File: src/rtl/pulse_meas_scheduler.sv
// Purpose : round-robin sharing of one pulse-width measurement engine across CH channels.
// Latency : grant 1 cycle after req in IDLE; 2 arm cycles, then wait for low/rise, width, +1 to result.
// Backpr. : result held in REPORT while res_ready is low; no new grant is issued until it is accepted.
//
// Ports:
//   clk, rst         clock, synchronous active-high reset
//   in[CH]           per-channel pulse inputs (only the granted one is observed)
//   req[CH]          per-channel measurement request (level, sampled only in IDLE)
//   grant[CH]        one-hot grant, held from ARM through REPORT
//   busy             high whenever the engine is not idle
//   res_valid/ready  result handshake
//   res_ch           index of the measured channel
//   res_width        measured high width in cycles, saturating (0 on timeout)
//   res_long         res_width >= 3*NUM (saturated width counts as long)
//   res_timeout      measurement aborted waiting for low level / rising edge
module pulse_meas_scheduler #(
  parameter int CH      = 4,
  parameter int NUM     = 5,
  parameter int CNT_W   = 8,
  parameter int TIMEOUT = 64
) (
  input  logic                  clk,
  input  logic                  rst,
  input  logic [CH-1:0]         in,
  input  logic [CH-1:0]         req,
  output logic [CH-1:0]         grant,
  output logic                  busy,
  output logic                  res_valid,
  input  logic                  res_ready,
  output logic [$clog2(CH)-1:0] res_ch,
  output logic [CNT_W-1:0]      res_width,
  output logic                  res_long,
  output logic                  res_timeout
);

  localparam int IDX_W   = $clog2(CH);
  // Holds TIMEOUT+1: a low level found exactly at the limit still gets one rise check.
  localparam int TMO_W   = $clog2(TIMEOUT + 2);
  localparam int LONG_TH = 3 * NUM;
  localparam logic [CNT_W-1:0] WIDTH_MAX = {CNT_W{1'b1}};

  typedef enum logic [2:0] {
    S_IDLE,
    S_ARM,
    S_WAIT_LOW,
    S_WAIT_RISE,
    S_MEASURE,
    S_REPORT
  } state_t;

  state_t           state_q, state_d;
  logic [IDX_W-1:0] rr_ptr, sel, pick_idx;
  logic             pick_found;
  int               cand;
  logic             s1, s2, arm_cnt;
  logic [TMO_W-1:0] tmo_cnt;
  logic [CNT_W-1:0] width;
  logic             tmo_hit, rise, fall, width_long;
  logic             arm_go, meas_start, rep_meas, rep_tmo, accept, tmo_inc;

  // Rotating-priority pick: scan from the highest offset down so the
  // lowest offset from rr_ptr with a set request is the one that sticks.
  always_comb begin
    pick_found = 1'b0;
    pick_idx   = '0;
    cand       = 0;
    for (int i = CH - 1; i >= 0; i--) begin
      cand = int'(rr_ptr) + i;
      if (cand >= CH) cand = cand - CH;
      if (req[cand[IDX_W-1:0]]) begin
        pick_found = 1'b1;
        pick_idx   = cand[IDX_W-1:0];
      end
    end
  end

  // Edge detect on the two sample flops. In WAIT_RISE s2 is always 0 on entry
  // and in MEASURE s2 is always 1, so these reduce to plain level checks there.
  assign rise       = s1 & ~s2;
  assign fall       = ~s1 & s2;
  assign tmo_hit    = (tmo_cnt >= TMO_W'(TIMEOUT));
  assign width_long = (int'(width) >= LONG_TH) || (width == WIDTH_MAX);

  always_comb begin
    state_d    = state_q;
    arm_go     = 1'b0;
    meas_start = 1'b0;
    rep_meas   = 1'b0;
    rep_tmo    = 1'b0;
    accept     = 1'b0;
    case (state_q)
      S_IDLE: begin
        if (pick_found) begin
          state_d = S_ARM;
          arm_go  = 1'b1;
        end
      end
      S_ARM: begin
        if (arm_cnt) state_d = S_WAIT_LOW;
      end
      S_WAIT_LOW: begin
        // A qualifying event on the timeout cycle takes precedence.
        if (!s1) begin
          state_d = S_WAIT_RISE;
        end else if (tmo_hit) begin
          state_d = S_REPORT;
          rep_tmo = 1'b1;
        end
      end
      S_WAIT_RISE: begin
        if (rise) begin
          state_d    = S_MEASURE;
          meas_start = 1'b1;
        end else if (tmo_hit) begin
          state_d = S_REPORT;
          rep_tmo = 1'b1;
        end
      end
      S_MEASURE: begin
        if (fall) begin
          state_d  = S_REPORT;
          rep_meas = 1'b1;
        end
      end
      S_REPORT: begin
        if (res_ready) begin
          state_d = S_IDLE;
          accept  = 1'b1;
        end
      end
      default: state_d = S_IDLE;
    endcase
  end

  // The timeout budget spans both wait states without restarting.
  assign tmo_inc = (state_q == S_WAIT_LOW || state_q == S_WAIT_RISE) &&
                   (state_d == S_WAIT_LOW || state_d == S_WAIT_RISE);

  always_ff @(posedge clk) begin
    if (rst) begin
      state_q     <= S_IDLE;
      rr_ptr      <= '0;
      sel         <= '0;
      grant       <= '0;
      s1          <= 1'b0;
      s2          <= 1'b0;
      arm_cnt     <= 1'b0;
      tmo_cnt     <= '0;
      width       <= '0;
      res_width   <= '0;
      res_long    <= 1'b0;
      res_timeout <= 1'b0;
    end else begin
      state_q <= state_d;

      if (arm_go) begin
        sel     <= pick_idx;
        grant   <= CH'(1) << pick_idx;
        s1      <= 1'b0;
        s2      <= 1'b0;
        arm_cnt <= 1'b0;
        width   <= '0;
      end else begin
        s1 <= in[sel];
        s2 <= s1;
      end

      if (state_q == S_ARM) begin
        arm_cnt <= 1'b1;
        tmo_cnt <= '0;
      end else if (tmo_inc) begin
        tmo_cnt <= tmo_cnt + TMO_W'(1);
      end

      if (meas_start) begin
        width <= CNT_W'(1);
      end else if (state_q == S_MEASURE && s1 && width != WIDTH_MAX) begin
        width <= width + CNT_W'(1);
      end

      if (rep_meas) begin
        res_width   <= width;
        res_long    <= width_long;
        res_timeout <= 1'b0;
      end else if (rep_tmo) begin
        res_width   <= '0;
        res_long    <= 1'b0;
        res_timeout <= 1'b1;
      end

      if (accept) begin
        grant  <= '0;
        rr_ptr <= (sel == IDX_W'(CH - 1)) ? '0 : sel + IDX_W'(1);
      end
    end
  end

  assign busy      = (state_q != S_IDLE);
  assign res_valid = (state_q == S_REPORT);
  assign res_ch    = sel;

endmodule
File: config.mk
export PLATFORM = ihp-sg13g2
export DESIGN_NAME = pulse_meas_scheduler
export DESIGN_NICKNAME = d
export VERILOG_FILES = /design/src/rtl/pulse_meas_scheduler.sv
export SDC_FILE = /design/constraint.sdc
export NUM_CORES = 1
export LEC_CHECK = 0
export CORE_MARGIN = 25
export CORE_UTILIZATION = 60
export DETAILED_ROUTE_END_ITERATION = 7
export DONT_BUFFER_PORTS = 1
export GPL_ROUTABILITY_DRIVEN = 1
export PLACE_DENSITY = 0.87
export SLEW_MARGIN = 10
export SYNTH_ARGS = -nofsm -noshare
export SYNTH_HDL_FRONTEND = slang
export SYNTH_SLANG_ARGS = --single-unit
File: constraint.sdc
create_clock -name clk -period 1.4 [get_ports clk]
set_input_delay 0.42 -clock clk [delete_from_list [all_inputs] [get_ports clk]]
set_output_delay 0.42 -clock clk [all_outputs]
set_load 0.005 [all_outputs]
File: ihp-sg13g2_excerpts/config.mk
# Excerpt of ihp-sg13g2/config.mk
# A value set with ?= is a default, which the design's own settings replace.
export DONT_USE_CELLS += \
sg13g2_lgcp_1 \
sg13g2_sighold \
sg13g2_slgcp_1 \
sg13g2_dfrbp_2
export MIN_ROUTING_LAYER    ?= Metal2
export MAX_ROUTING_LAYER    ?= Metal5
File: ihp-sg13g2_excerpts/tech.lef
# Excerpt of ihp-sg13g2/lef/sg13g2_tech.lef
LAYER Metal2
  TYPE ROUTING ;
  DIRECTION VERTICAL ;
  PITCH 0.48 ;
  WIDTH 0.20 ;
END Metal2
LAYER Metal3
  TYPE ROUTING ;
  DIRECTION HORIZONTAL ;
  PITCH 0.42 ;
  WIDTH 0.20 ;
END Metal3
LAYER Metal4
  TYPE ROUTING ;
  DIRECTION VERTICAL ;
  PITCH 0.48 ;
  WIDTH 0.20 ;
END Metal4
LAYER Metal5
  TYPE ROUTING ;
  DIRECTION HORIZONTAL ;
  PITCH 0.42 ;
  WIDTH 0.20 ;
END Metal5
# Excerpt of ihp-sg13g2/lef/sg13g2_stdcell.lef
SITE CoreSite
  CLASS CORE ;
  SIZE 0.48 BY 3.78 ;
END CoreSite
File: ihp-sg13g2_excerpts/setRC.tcl
# Excerpt of ihp-sg13g2/setRC.tcl
# Resistance in kohm and capacitance in pF, per um of wire. Final timing uses extracted values instead.
set_layer_rc -layer Metal2 -resistance 2.53519E-03 -capacitance 1.69121E-04
set_layer_rc -layer Metal3 -resistance 1.54329E-03 -capacitance 1.82832E-04
set_layer_rc -layer Metal4 -resistance 6.31424E-04 -capacitance 1.66454E-04
set_layer_rc -layer Metal5 -resistance 6.84051E-04 -capacitance 8.57431E-05
set_wire_rc -signal -resistance 2.07259E-03 -capacitance 1.73072E-04
set_wire_rc -clock -resistance 2.48603E-03 -capacitance 1.44812E-04
File: ihp-sg13g2_excerpts/cells.lib
/* Parts of the Liberty data used for synthesis and timing (excerpt, values as in the source). It
   holds, for a selection of cell families, the type with the most instances after synthesis of run
   1. Some cells of the worst setup path after synthesis of run 1 are included. Some of that path's
   arcs have their delay table, with only the index points near the path's slews and loads. Of an
   arc's conditions, only those that set its delay on the path are kept. Other cells, attributes and
   tables are omitted. */
/* ihp-sg13g2/lib/sg13g2_stdcell_typ_1p20V_25C.lib */
library (sg13g2_stdcell_typ_1p20V_25C) {
  delay_model : table_lookup;
  capacitive_load_unit (1,pf);
  leakage_power_unit : "1pW";
  time_unit : "1ns";
  voltage_unit : "1V";
  nom_temperature : 25;
  nom_voltage : 1.2;
  operating_conditions (sg13g2_stdcell_typ_1p20V_25C) {
    process : 1;
    temperature : 25;
    voltage : 1.2;
  }
  lu_table_template (TIMING_DELAY_7x7ds1) {
    variable_1 : input_net_transition;
    variable_2 : total_output_net_capacitance;
  }
  cell (sg13g2_a21oi_1) {
    area : 9.072;
    cell_leakage_power : 114.477;
    pin (Y) {
      direction : "output";
      function : "!((A1*A2)+B1)";
    }
    pin (A1) {
      direction : "input";
      capacitance : 0.00301392;
    }
    pin (A2) {
      direction : "input";
      capacitance : 0.00304949;
    }
    pin (B1) {
      direction : "input";
      capacitance : 0.00287829;
    }
  }
  cell (sg13g2_a221oi_1) {
    area : 14.5152;
    pin (Y) {
      direction : "output";
      function : "!((A1*A2)+(B1*B2)+C1)";
      timing () {
        related_pin : "B2";
        timing_sense : negative_unate;
        timing_type : combinational;
        when : "(A1 * !A2 * B1 * !C1)";
        cell_fall (TIMING_DELAY_7x7ds1) {
          index_1 ("0.0966, 0.174, 0.3294");
          index_2 ("0.001, 0.0234");
          values ( \
            "0.0800068, 0.18212", \
            "0.100425, 0.214726", \
            "0.129374, 0.268733" \
          );
        }
      }
    }
    pin (A1) {
      direction : "input";
      capacitance : 0.00296655;
    }
    pin (A2) {
      direction : "input";
      capacitance : 0.00300247;
    }
    pin (B1) {
      direction : "input";
      capacitance : 0.00292453;
    }
    pin (B2) {
      direction : "input";
      capacitance : 0.00302059;
    }
    pin (C1) {
      direction : "input";
      capacitance : 0.0028559;
    }
  }
  cell (sg13g2_buf_1) {
    area : 7.2576;
    pin (X) {
      direction : "output";
      function : "A";
      timing () {
        related_pin : "A";
        timing_sense : positive_unate;
        timing_type : combinational;
        cell_rise (TIMING_DELAY_7x7ds1) {
          index_1 ("0.0186, 0.0966");
          index_2 ("0.0234, 0.039");
          values ( \
            "0.115315, 0.158891", \
            "0.149228, 0.192875" \
          );
        }
      }
    }
    pin (A) {
      direction : "input";
      capacitance : 0.00226339;
    }
  }
  cell (sg13g2_dfrbpq_1) {
    area : 48.9888;
    cell_leakage_power : 510.516;
    pin (Q) {
      direction : "output";
      function : "IQ";
    }
    pin (CLK) {
      direction : "input";
      capacitance : 0.00276968;
    }
    pin (D) {
      direction : "input";
      capacitance : 0.00141962;
    }
    pin (RESET_B) {
      direction : "input";
      capacitance : 0.00508666;
    }
    ff (IQ,IQN) {
      clear : "RESET_B'";
      clocked_on : "CLK";
      next_state : "D";
    }
  }
  cell (sg13g2_inv_1) {
    area : 5.4432;
    cell_leakage_power : 63.0032;
    pin (Y) {
      direction : "output";
      function : "!(A)";
    }
    pin (A) {
      direction : "input";
      capacitance : 0.00286745;
    }
  }
  cell (sg13g2_nand2_1) {
    area : 7.2576;
    cell_leakage_power : 81.2456;
    pin (Y) {
      direction : "output";
      function : "!(A*B)";
    }
    pin (A) {
      direction : "input";
      capacitance : 0.00288593;
    }
    pin (B) {
      direction : "input";
      capacitance : 0.00297812;
    }
  }
  cell (sg13g2_nor2_1) {
    area : 7.2576;
    cell_leakage_power : 82.9235;
    pin (Y) {
      direction : "output";
      function : "!(A+B)";
    }
    pin (A) {
      direction : "input";
      capacitance : 0.00304068;
    }
    pin (B) {
      direction : "input";
      capacitance : 0.00291906;
    }
  }
  cell (sg13g2_nor3_1) {
    area : 9.072;
    pin (Y) {
      direction : "output";
      function : "!(A+B+C)";
      timing () {
        related_pin : "B";
        timing_sense : negative_unate;
        timing_type : combinational;
        cell_rise (TIMING_DELAY_7x7ds1) {
          index_1 ("0.0186, 0.0966");
          index_2 ("0.001, 0.0234");
          values ( \
            "0.0713288, 0.270165", \
            "0.0964829, 0.298894" \
          );
        }
      }
    }
    pin (A) {
      direction : "input";
      capacitance : 0.00301098;
    }
    pin (B) {
      direction : "input";
      capacitance : 0.00302226;
    }
    pin (C) {
      direction : "input";
      capacitance : 0.00289876;
    }
  }
  cell (sg13g2_nor4_1) {
    area : 10.8864;
    pin (Y) {
      direction : "output";
      function : "!(A+B+C+D)";
      timing () {
        related_pin : "A";
        timing_sense : negative_unate;
        timing_type : combinational;
        cell_rise (TIMING_DELAY_7x7ds1) {
          index_1 ("0.0186, 0.0966");
          index_2 ("0.001, 0.0234, 0.039");
          values ( \
            "0.11587, 0.382602, 0.56597", \
            "0.141161, 0.408673, 0.592505" \
          );
        }
      }
    }
    pin (A) {
      direction : "input";
      capacitance : 0.00298675;
    }
    pin (B) {
      direction : "input";
      capacitance : 0.003003;
    }
    pin (C) {
      direction : "input";
      capacitance : 0.00297233;
    }
    pin (D) {
      direction : "input";
      capacitance : 0.00283259;
    }
  }
  cell (sg13g2_or4_1) {
    area : 14.5152;
    pin (X) {
      direction : "output";
      function : "(A+B+C+D)";
      timing () {
        related_pin : "D";
        timing_sense : positive_unate;
        timing_type : combinational;
        cell_rise (TIMING_DELAY_7x7ds1) {
          index_1 ("0.0966, 0.174, 0.3294");
          index_2 ("0.001, 0.0234");
          values ( \
            "0.0945454, 0.161884", \
            "0.11793, 0.186683", \
            "0.150864, 0.222901" \
          );
        }
      }
    }
    pin (A) {
      direction : "input";
      capacitance : 0.00258785;
    }
    pin (B) {
      direction : "input";
      capacitance : 0.00249715;
    }
    pin (C) {
      direction : "input";
      capacitance : 0.00246439;
    }
    pin (D) {
      direction : "input";
      capacitance : 0.00238229;
    }
  }
}
## Word-level counts from Yosys, hierarchy flattened

Cells that the tools add are included.

- Flip-flop bits (word level): 39
- Input port bits: 11

- Add/subtract/negate cells: 10
- Magnitude comparators: 11
- Equality and inequality tests: 10
- Shift-type cells: 1
- Muxes and demuxes: 52
- Bitwise gates (word level): 4
- Reduce and logical (&&, ||, !) cells: 17

Operator list:

| operator | number |
|---|---|
| two-way mux 8 bit | 4 |
| two-way mux 1 bit | 25 |
| two-way mux 3 bit | 7 |
| two-way mux 2 bit | 9 |
| one-hot mux 3 bit (6 select lines) | 1 |
| less-than comparator 2 x 3 -> 1 bit, second input constant | 5 |
| == test 3 x 2 -> 1 bit, second input constant | 4 |
| binary-select mux 1 bit (select 2 bit) | 5 |
| OR reduction 2 bit | 5 |
| >= comparator 3 bit, second input constant | 3 |
| adder 8 x 1 -> 8 bit, second input constant | 1 |
| == test 8 bit, second input constant | 1 |
| >= comparator 8 x 4 -> 1 bit, second input constant | 1 |
| inequality test 8 bit, second input constant | 1 |
| subtractor 2 x 1 -> 2 bit, second input constant | 4 |
| adder 7 x 1 -> 7 bit, second input constant | 1 |
| >= comparator 7 bit, second input constant | 1 |
| adder 2 x 2 -> 3 bit, second input constant | 2 |
| == test 3 bit, second input constant | 2 |
| nonzero test 2 bit | 3 |
| nonzero test 3 bit | 2 |
| << shifter 1 x 2 -> 4 bit, first input constant | 1 |
| adder 2 x 1 -> 3 bit, second input constant | 1 |
| == test 3 x 1 -> 1 bit, second input constant | 1 |
| 9 further kinds | 15 |

## Logic depth before layout (Yosys ltp)

Gate-level depths: netlist of run 1.

- Word-level depth: 14
- Mapped depth: 7

## Worst setup path after synthesis of run 1

OpenSTA, ideal clock, no wires.

- Path type: input -> register
- From: input port req[3]
- To: register width[6]
- Data arrival time: 1.068 ns
- Data required time: 1.270 ns
- Slack: 0.202 ns
- Stages: 5
- Cell sequence: nor4_1 > or4_1 > buf_1 > a221oi_1 > nor3_1

- Longest elaborated chain between the ends: 9

RTL lines:

| element | RTL line | RTL |
|---|---|---|
| start, declared | 25 | `input logic [CH-1:0] req,` |
| binary-select mux 1 bit (select 2 bit) | 70 | `if (req[cand[IDX_W-1:0]]) begin` |
| two-way mux 1 bit (not written as such) | 70 |  |
| two-way mux 1 bit (3 in a row) | 70 |  |
| two-way mux 1 bit * | 70 |  |
| two-way mux 1 bit * | 93 | `if (pick_found) begin` |
| two-way mux 1 bit * | 91 | `case (state_q)` |
| nonzero test 2 bit (no line) * | - |  |
| end signal, assigned | 178 | `width <= width + CNT_W'(1);` |
| end, declared | 57 | `logic [CNT_W-1:0] width;` |

Mark *: on every way between the ends. The rest lies on a longest branch, timed or not. The select of a mux whose other input is x is not followed.
A chain may end at the register's enable or synchronous reset.

## Worst setup path in the final report of run 1

- From: register state_q[1]
- To: register res_width[1]

- Longest elaborated chain between the ends: 3

RTL lines:

| element | RTL line | RTL |
|---|---|---|
| start, declared | 51 | `state_t state_q, state_d;` |
| start signal, assigned | 154 | `state_q <= state_d;` |
| == test 3 x 2 -> 1 bit / == test 3 bit (equally long branches) | 91 |  |
| one-hot mux 1 bit (2 select lines) / two-way mux 1 bit (equally long branches) | 91 |  |
| nonzero test 2 bit (no line) / two-way mux 8 bit (equally long branches) | - |  |
| end signal, assigned | 182 | `res_width <= width;` |
| end, declared | 31 | `output logic [CNT_W-1:0] res_width,` |

Several ways; a longest one is shown, not always the timed one.

## Use of the excerpt's cells after synthesis of run 1

Instances and area:

| cell | number | total area (um^2) |
|---|---|---|
| dfrbpq_1 | 39 | 1910.6 |
| nand2_1 | 25 | 181.4 |
| a21oi_1 | 23 | 208.7 |
| inv_1 | 18 | 98.0 |
| nor2_1 | 16 | 116.1 |
| a221oi_1 | 9 | 130.6 |
| buf_1 | 8 | 58.1 |
| nor3_1 | 7 | 63.5 |
| nor4_1 | 6 | 65.3 |
| or4_1 | 2 | 29.0 |
| types not in the excerpt (22) | 98 | 1094.0 |
| total | 251 | 3955.3 |

## Slew, load and delay along the worst setup path after synthesis of run 1

OpenSTA, ideal clock, no wires.

- Path type: input -> register
- Arrival at the input port: 0.4200 ns

Arc by arc:

| cell | pins | transitions | slew at the input (ns) | fanout | load capacitance (pF) | cell delay (ns) |
|---|---|---|---|---|---|---|
| nor4_1 | A->Y | fall->rise | 0.0000 | 3 | 0.0085 | 0.1992 |
| or4_1 | D->X | rise->rise | 0.2015 | 1 | 0.0023 | 0.1278 |
| buf_1 | A->X | rise->rise | 0.0280 | 9 | 0.0269 | 0.1292 |
| a221oi_1 | B2->Y | rise->fall | 0.1178 | 1 | 0.0030 | 0.0952 |
| nor3_1 | B->Y | fall->rise | 0.0867 | 1 | 0.0014 | 0.0970 |

- Data arrival time: 1.0683 ns
- Data required time: 1.2698 ns
- Slack: 0.2015 ns

==> flow_metrics.py, run 1 <==
metrics = {
    "placed_design": {
        "place_ws_ns": 0.09427,
        "place.gp.congestion": 0.4847,
        "port_buffers": 0,
        "placed_area_sq_um": 4217,
        "dpl.hpwl_mm": 5.391,
    },
    "floorplan": {
        "io_pins": 29,
        "rows": 21,
        "initial_utilization_pct": 61.79,
        "dieHeight_microns": 131.2,
        "die_w_microns": 131.2,
        "die-area_sq_um": 17210,
        "taps": 0,
        "coreArea_sq_um": 6401,
    },
    "run": {
        "cap_violations": 0,
    },
    "pwr": {
        "p_per_area_nw_per_um2": 499.7,
        "internal_power_mw": 1.824,
        "p_clk_share_pct": 22.3,
        "power.leakage_nw": 142.7,
        "p_comb_share_pct": 6.4,
        "p_total_mw": 2.178,
        "switchingPower_mw": 0.3534,
        "swShare_pct": 16.23,
        "vdd_drop_max_mv": 2.964,
        "sequentialPowerShare_pct": 71.3,
    },
    "layout": {
        "layout.nets": 313,
        "num_antenna_cells": 0,
        "area_growth_pct": 10.18,
        "drive_gt1_share_pct": 4.319,
        "design_area_sq_um": 4358,
        "fill_cells": 313,
    },
    "sta": {
        "fin_crit_sh_pct": 90.74,
        "skew_ns": 0.004198,
        "max_freq_ghz": 0.7872,
        "report.final.setup_viol": 0,
        "fanout_violations": 0,
        "tightest_slew_ns": 0.3461,
        "rsz0062_at_grt": "no",
        "relSlewSlack_pct": 86.20,
        "hold-worst-slack_ns": 0.2521,
        "timing.final.ws_setup_ns": 0.1296,
        "slew_violations": 0,
        "setup_tns_ns": 0,
        "hold_viol": 0,
        "period_minus_slack_ns": 1.270,
    },
    "grt": {
        "antenna_found_initial": 0,
        "grt_pass1_wl_mm": 11.38,
        "grt_pass1_vias": 1816,
        "gr-usage-all-layers_pct": 5.707,
        "grt.overflow.total": 0,
        "grt_max_degree": 26,
    },
    "routing": {
        "vias": 1854,
        "wire_per_inst_microns": 22.68,
        "final_antenna_net_count": 0,
        "drc": 0,
        "drtIter0Drc": 105,
        "dr.pass1.iters": 4,
        "routed_wl_mm": 6.828,
        "viasPerCell": 6.159,
    },
    "yosys": {
        "synth_comb_area_leader": "simple AND/OR/NAND/NOR gates",
        "ys_types": 32,
        "synthCells": 251,
        "synth_compound_area_share_pct": 13.39,
        "yosys_warnings": 1,
        "synth_flop_cell": "dfrbpq_1",
        "synth_top_cell_area_share_pct": 48.30,
        "synth_area_leaders": "dfrbpq_1 48%, a21oi_1 5.3%, nand2_1 4.6%",
        "netlist_top_cells_count": "39 x dfrbpq_1, 25 x nand2_1, 23 x a21oi_1",
        "yosysMostFrequentCell": "dfrbpq_1",
        "ys_ff_latch": 39,
        "yosys.area.top_type": "dfrbpq_1",
        "syn_area_sq_um": 3955,
        "seq_area_frac_synth_pct": 48.30,
        "syn_area_per_cell_sq_um": 15.76,
        "muxShareOfSynthArea_pct": 2.339,
        "synth_xor_area_share_pct": 1.835,
        "yosys.area_share.simple_pct": 28.12,
    },
    "cts": {
        "clk_pin_slew_ns": 0.04,
        "cts-root-buf": "buf_4",
        "hold_buffers": 0,
        "cts_max_level": 3,
        "clock_path_buffers": 2,
        "clock-sinks": 39,
        "cts_tree": "built",
        "cts_made_buffers": 9,
        "clk_latency_ns": 0.22,
    },
    "setup_path": {
        "critPathArrivalTime_ns": 1.36,
        "critPathLaunchType": "flip-flop",
        "reg2reg_to": "res_width[1]",
        "required_ns": 1.49,
        "r2r_cells": 6,
        "cpPeakStageDelay_ns": 0.22,
        "path_cells": "buf_1 -> nor2b_1 -> and3_1 -> buf_1 -> nand2_1 -> a21oi_1",
        "crit_slowest_cell": "dfrbpq_1",
        "path_max_fanout": 8,
        "crit_end": "res_width[1]",
        "critPathKind": "flip-flop to flip-flop",
        "worstSetupStartpoint": "state_q[1]",
        "crit_top_cell": "buf_1",
        "end_kind": "flip-flop",
        "rrSetupSlack_ns": 0.13,
        "r2r-start": "state_q[1]",
    },
    "outcome": {
        "status": "completed",
    },
    "hold_path": {
        "hold_path_class": "input pin to flip-flop",
    },
}
==> cell type report <==
type | count | area [sq um] | share of cell area [%]
tie | 39 | 283.0 | 6.495
timing repair buffer | 16 | 119.8 | 2.748
multi-input combinational | 179 | 1811 | 41.55
inverter | 18 | 97.98 | 2.248
clock inverter | 1 | 5.443 | 0.1249
clock buffer | 9 | 130.6 | 2.998
sequential | 39 | 1911 | 43.84
==> registers in the layout, indices dropped and copies added (netlist names), 2 cells and up <==
register / flops
grant: 4
res_ch: 2
res_width: 8
rr_ptr: 2
state_q: 3
tmo_cnt: 7
width: 8
==> power by group through the flow <==
stage / Clock [mW] / Combinational, mW / Sequential, mW
6_report: 0.485 / 0.139 / 1.55
5_1_grt: 0.543 / 0.156 / 1.55
4_1_cts: 0.499 / 0.133 / 1.55
3_5_place_dp: 0 / 0.133 / 1.57
3_3_place_gp: 0 / 0.130 / 1.57
2_1_floorplan: 0 / 0.122 / 1.56
==> stage by stage <==
stage | util (%) | std cells
after global placement | 65.87 | 291
final | 68.08 | 301
after detailed placement | 65.87 | 291
after floorplan | - | 289
after CTS | 68.00 | 301
after global routing | 68.08 | 301
==> worst max-delay path: cells and delay by family (launching register included) <==
family,cells,cell delay (ns)
AO/OA/AOI/OAI,1,0.10
buffers and inverters,2,0.31
flip-flops,1,0.22
AND/OR/NAND/NOR,3,0.51
==> timing repair <==
item                                   in CTS  in global routing
endpoints found under the hold margin       0                  0
setup endpoints to repair                   0                  1
resized for setup                           0                  2
setup buffers                               0                  0
==> worst min-delay path by stage <==
stage | startpoint | end | slack, ns | cells after the start
CTS | rst | res_width[6] | 0.25 | 1
global placement | tmo_cnt[5] | tmo_cnt[5] | 0.30 | 2
finish | rst | res_width[7] | 0.25 | 1
global route | rst | res_width[7] | 0.23 | 1
detailed placement | tmo_cnt[5] | tmo_cnt[5] | 0.31 | 2
floorplan | grant[2] | grant[2] | 0.27 | 2
==> per-layer routing <==
layer   GRT usage, %  wire length [microns]  share of wire (%)
Metal5             0                      0                  0
Metal4             0                    323                4.7
Metal3         8.484                   2881                 42
Metal2         15.11                   3623                 53
==> logic make-up after synthesis <==
kind of cell | after synthesis
other | 1
buffers and inverters | 32
AOI/OAI and AO/OA | 51
and+or+nand+nor | 119
muxes | 4
xor gates and xnor gates | 5
DFF | 39
==> placed cells by master (no fill, tap or decap) <==
cell type	instances
nand3b_1	5
xor2_1	3
inv_1	19
nand4_1	7
nor4_1	6
and3_1	5
or4_1	2
buf_1	14
nor3_2	1
mux2_1	3
a21oi_1	23
buf_2	2
tiehi	39
and2_1	3
nor2_1	16
a22oi_1	2
nand2_1	25
dfrbpq_1	39
a21o_1	4
or3_1	5
xnor2_1	2
buf_4	9
or2_1	2
nand3_1	18
a221oi_1	9
nand2b_1	4
and4_1	2
o21ai_1	13
nor2b_2	1
nor2b_1	10
nor3_1	7
mux4_1	1
Power figures use the tool's default switching activity.
==> run 2: changes to the inputs <==
--- a/config.mk
+++ b/config.mk
@@ -7,6 +7,7 @@
 export LEC_CHECK = 0
 export CORE_MARGIN = 25
 export CORE_UTILIZATION = 60
+export CTS_BUF_LIST = sg13g2_buf_8 sg13g2_buf_16
 export DETAILED_ROUTE_END_ITERATION = 7
 export DONT_BUFFER_PORTS = 1
 export GPL_ROUTABILITY_DRIVEN = 1
==> flow_metrics.py, run 2 (synthesis results as in run 1) <==
metrics = {
    "outcome": {
        "status": "completed",
    },
    "floorplan": {
        "die_w_microns": 131.2,
        "initial_utilization_pct": 61.79,
        "taps": 0,
        "rows": 21,
        "coreArea_sq_um": 6401,
        "die-area_sq_um": 17210,
        "io_pins": 29,
        "dieHeight_microns": 131.2,
    },
    "sta": {
        "period_minus_slack_ns": 1.283,
        "rsz0062_at_grt": "no",
        "hold_viol": 0,
        "fanout_violations": 0,
        "report.final.setup_viol": 0,
        "fin_crit_sh_pct": 91.61,
        "setup_tns_ns": 0,
        "relSlewSlack_pct": 86.17,
        "slew_violations": 0,
        "max_freq_ghz": 0.7797,
        "tightest_slew_ns": 0.3468,
        "skew_ns": 0.002214,
    },
    "layout": {
        "area_growth_pct": 12.20,
        "layout.nets": 313,
        "drive_gt1_share_pct": 3.987,
        "final_cells": 301,
        "largestRegisters": "res_width x8, width x8, tmo_cnt x7",
        "fill_cells": 303,
        "final_util_pct": 69.33,
        "num_antenna_cells": 0,
        "final_cell_mix": "39 x dfrbpq_1, 39 x tiehi, 25 x nand2_1",
    },
    "cts": {
        "cts_tree": "built",
        "hold_buffers": 0,
        "post-cts-setup-buffers": 0,
        "cts-root-buf": "buf_8",
        "clk_pin_slew_ns": 0.03,
        "clock_path_buffers": 2,
        "clk_latency_ns": 0.17,
        "cts_made_buffers": 9,
        "post_cts_resized": 0,
        "clock-sinks": 39,
        "cts_max_level": 3,
    },
    "grt": {
        "antenna_found_initial": 0,
        "grt_max_degree": 26,
        "grt_pass1_vias": 1824,
        "grt_pass1_wl_mm": 11.41,
        "grt.overflow.total": 0,
        "gr-usage-all-layers_pct": 5.764,
    },
    "setup_path": {
        "crit_top_cell": "buf_1",
        "path_max_fanout": 8,
        "end_kind": "flip-flop",
        "required_ns": 1.44,
        "critPathArrivalTime_ns": 1.32,
        "critPathKind": "flip-flop to flip-flop",
        "path_cells": "buf_1 -> nor2b_1 -> and3_1 -> buf_1 -> nand2_1 -> a21oi_1",
        "crit_slowest_cell": "dfrbpq_1",
        "critPathLaunchType": "flip-flop",
        "cpPeakStageDelay_ns": 0.22,
    },
    "placed_design": {
        "dpl.hpwl_mm": 5.391,
        "placed_cells": 291,
        "port_buffers": 0,
        "place.gp.congestion": 0.4847,
    },
    "run": {
        "cap_violations": 0,
    },
    "routing": {
        "vias": 1869,
        "final_antenna_net_count": 0,
        "routed_wl_mm": 6.913,
        "drc": 0,
        "wire_per_inst_microns": 22.97,
        "viasPerCell": 6.209,
        "drtIter0Drc": 100,
        "dr.pass1.iters": 4,
    },
    "pwr": {
        "p_total_mw": 2.460,
        "vdd_drop_max_mv": 6.236,
        "power.leakage_nw": 141.8,
        "p_per_area_nw_per_um2": 554.3,
    },
    "hold_path": {
        "hold_path_class": "input pin to flip-flop",
    },
}
run 2: cell count changes in the layout (fill, tap and decap cells not counted):
cell,delta
buf_4,-9
buf_2,-1
buf_1,+1
buf_8,+9
run 2: where the power goes:
group          internal, mW  switching (mW)
combinational        0.0500          0.0893
sequential             1.54          0.0180
clock                 0.473           0.288
run 2: area by class of cell:
| type | count | area, sq um | area share [%] |
|---|---|---|---|
| Inverter | 18 | 97.98 | 2.208 |
| Multi-Input combinational cell | 179 | 1811 | 40.80 |
| Sequential cell | 39 | 1911 | 43.05 |
| Clock inverter | 1 | 5.443 | 0.1226 |
| Timing Repair Buffer | 16 | 117.9 | 2.657 |
| Tie cell | 39 | 283.0 | 6.378 |
| Clock buffer | 9 | 212.3 | 4.783 |
run 2: path summary, 6_finish.rpt:
path / from / end / slack (ns) / depth (start not counted)
hold reg to reg: res_width[4] / res_width[4] / 0.31 / 2
setup / recovery: state_q[1] / res_width[1] / 0.12 / 6
setup reg to reg: state_q[1] / res_width[1] / 0.12 / 6
hold / removal: rst / res_width[7] / 0.31 / 1
run 2: per-layer routing:
metal | routed length, microns | part of all wire (%) | track usage (%)
Metal2 | 3742 | 54 | 15.96
Metal3 | 2857 | 41 | 8.037
Metal4 | 313 | 4.5 | 0
Metal5 | 0 | 0 | 0
run 2: critical path, delay by kind of cell, from the launching register on:
kind / cells / cell delay [ns]
AO/OA/AOI/OAI: 1 / 0.09
buffers and inverters: 2 / 0.31
flip-flops: 1 / 0.22
AND/OR/NAND/NOR: 3 / 0.53
run 2: metrics by stage:
step                      hold WS (ns)  area [sq um]  worst slack (ns)
after floorplan                 0.2745          4231            0.2015
after global placement          0.2974          4217            0.1253
after detailed placement        0.3053          4217           0.09427
after CTS                       0.3105          4434           0.06595
after global routing            0.3023          4438           0.02711
final                           0.3059          4438            0.1174
==> run 3: changes to the inputs <==
--- a/config.mk
+++ b/config.mk
@@ -12,6 +12,7 @@
 export DONT_BUFFER_PORTS = 1
 export GPL_ROUTABILITY_DRIVEN = 1
 export PLACE_DENSITY = 0.87
+export SETUP_SLACK_MARGIN = 0.4
 export SLEW_MARGIN = 10
 export SYNTH_ARGS = -nofsm -noshare
 export SYNTH_HDL_FRONTEND = slang
==> flow_metrics.py, run 3 (synthesis results as in run 1) <==
metrics = {
    "placed_design": {
        "placed_area_sq_um": 4215,
        "place.gp.congestion": 0.5622,
        "port_buffers": 0,
        "dpl.hpwl_mm": 5.227,
        "place_ws_ns": 0.1664,
    },
    "floorplan": {
        "io_pins": 29,
        "dieHeight_microns": 131.2,
        "rows": 21,
        "initial_utilization_pct": 61.79,
        "taps": 0,
        "coreArea_sq_um": 6401,
        "die-area_sq_um": 17210,
        "die_w_microns": 131.2,
    },
    "layout": {
        "design_area_sq_um": 4921,
        "final_util_pct": 76.87,
        "layout.nets": 352,
        "largestRegisters": "res_width x8, width x8, tmo_cnt x7",
        "drive_gt1_share_pct": 17.06,
        "area_growth_pct": 24.40,
        "num_antenna_cells": 0,
        "final_cell_mix": "39 x tiehi, 34 x buf_1, 31 x dfrbpq_1",
        "final_common_cell": "tiehi",
    },
    "sta": {
        "tightest_slew_ns": 0.2331,
        "period_minus_slack_ns": 1.111,
        "relSlewSlack_pct": 90.70,
        "rsz0062_at_grt": "yes",
        "skew_ns": 0.002933,
        "timing.final.ws_setup_ns": 0.2895,
        "max_freq_ghz": 0.9005,
        "hold_viol": 0,
        "setup_tns_ns": 0,
        "slew_violations": 0,
        "fanout_violations": 0,
        "fin_crit_sh_pct": 79.32,
        "report.final.setup_viol": 0,
    },
    "routing": {
        "viasPerCell": 6.218,
        "wire_per_inst_microns": 23.50,
        "final_antenna_net_count": 0,
        "vias": 2114,
        "drtIter0Drc": 159,
        "wl_metal4_microns": 427,
        "metal3WireLength_mm": 3.336,
        "drt-metal2-wl_mm": 4.226,
        "dr.pass1.iters": 4,
        "routed_wl_mm": 7.989,
        "drc": 0,
    },
    "setup_path": {
        "end_kind": "flip-flop",
        "crit_family": "buffers and inverters",
        "required_ns": 1.45,
        "critPathKind": "flip-flop to flip-flop",
        "r2r_cells": 8,
        "reg2reg_to": "width[1]",
        "crit_top_cell": "buf_1",
        "crit_slowest_cell": "dfrbpq_2",
        "critPathArrivalTime_ns": 1.16,
        "path_max_fanout": 4,
        "path_cells": "buf_2 -> nand3b_1 -> buf_1 -> buf_1 -> buf_1 -> o21ai_1 -> a221oi_1 -> nand3b_1",
        "r2r-start": "state_q[0]",
        "cp_num_buf_inv": 4,
        "cpPeakStageDelay_ns": 0.21,
        "rrSetupSlack_ns": 0.29,
        "critPathLaunchType": "flip-flop",
    },
    "grt": {
        "antenna_found_initial": 0,
        "grt.overflow.total": 0,
        "grt_max_degree": 26,
        "grt_pass1_vias": 1898,
        "grt_pass1_wl_mm": 11.96,
        "gr-usage-all-layers_pct": 6.059,
    },
    "pwr": {
        "internal_power_mw": 2.113,
        "sequentialPowerShare_pct": 62.0,
        "swShare_pct": 16.24,
        "p_per_area_nw_per_um2": 512.6,
        "p_comb_share_pct": 8.1,
        "switchingPower_mw": 0.4095,
        "p_clk_share_pct": 29.9,
        "vdd_drop_max_mv": 2.892,
        "power.leakage_nw": 121.9,
    },
    "hold_path": {
        "hp-start": "rst",
        "hold_path_depth": 1,
        "hold_path_class": "input pin to flip-flop",
        "whs_endpoint": "res_ch[0]",
    },
    "cts": {
        "cts-root-buf": "buf_8",
        "hold_buffers": 0,
        "clock-sinks": 39,
        "cts_made_buffers": 9,
        "clk_pin_slew_ns": 0.03,
        "clock_path_buffers": 2,
        "cts_tree": "built",
        "clk_latency_ns": 0.17,
        "cts_max_level": 3,
    },
    "outcome": {
        "status": "completed",
    },
    "run": {
        "cap_violations": 0,
    },
}
run 3: cell count changes in the layout (fill, tap and decap cells not counted), moves of 5 or more:
cell and change:
dfrbpq_1 -8, buf_2 +14, nand2_2 +5, nand2_1 -5
buf_1 +19, dfrbpq_2 +8
run 3: area by class of cell:
class,count,area [sq um]
flip-flops and latches,39,1925
inverters,18,99.79
tie cells,39,283.0
multi-input cells,179,1898
repair buffers,55,497.1
fillers,267,1481
clock buffers,9,212.3
clock inverters,1,5.443
run 3: metrics by stage:
step | instances | total power [mW] | hold WS (ns)
6_report | 340 | 2.522 | 0.3012
5_1_grt | 340 | 2.605 | 0.2957
4_1_cts | 324 | 2.503 | 0.2995
3_5_place_dp | 288 | 1.703 | 0.2958
3_3_place_gp | 288 | 1.699 | 0.2976
2_1_floorplan | 289 | 1.696 | 0.2744
run 3: metal layers:
metal,vias up,global-route usage [%],share of wire (%)
Metal1,1062,-,-
Metal4,0,0.1057,5.3
Metal5,-,0,0
Metal3,79,9.013,42
Metal2,973,15.93,53
run 3: power groups by stage:
stage | sequential, mW | combinational, mW | clock [mW]
6_report | 1.56 | 0.205 | 0.754
5_1_grt | 1.57 | 0.226 | 0.814
4_1_cts | 1.56 | 0.172 | 0.767
3_5_place_dp | 1.57 | 0.129 | 0
3_3_place_gp | 1.57 | 0.125 | 0
2_1_floorplan | 1.56 | 0.131 | 0
run 3: how the worst max path moves through the flow:
stage / startpoint / to / slack [ns] / cells past startpoint
after floorplan: req[2] / grant[2] / 0.31 / 5
after global placement: req[0] / grant[0] / 0.20 / 5
after detailed placement: req[0] / grant[2] / 0.17 / 5
after CTS: state_q[0] / res_valid / 0.30 / 3
after global routing: state_q[0] / tmo_cnt[4] / 0.23 / 7
final: state_q[0] / width[1] / 0.29 / 8
run 3: timing repair:
item | 4_1_cts | 5_1_grt
gates resized for setup | 33 | 18
setup buffers | 26 | 16
pin swaps | 12 | 16
endpoints found under the setup margin | 36 | 36
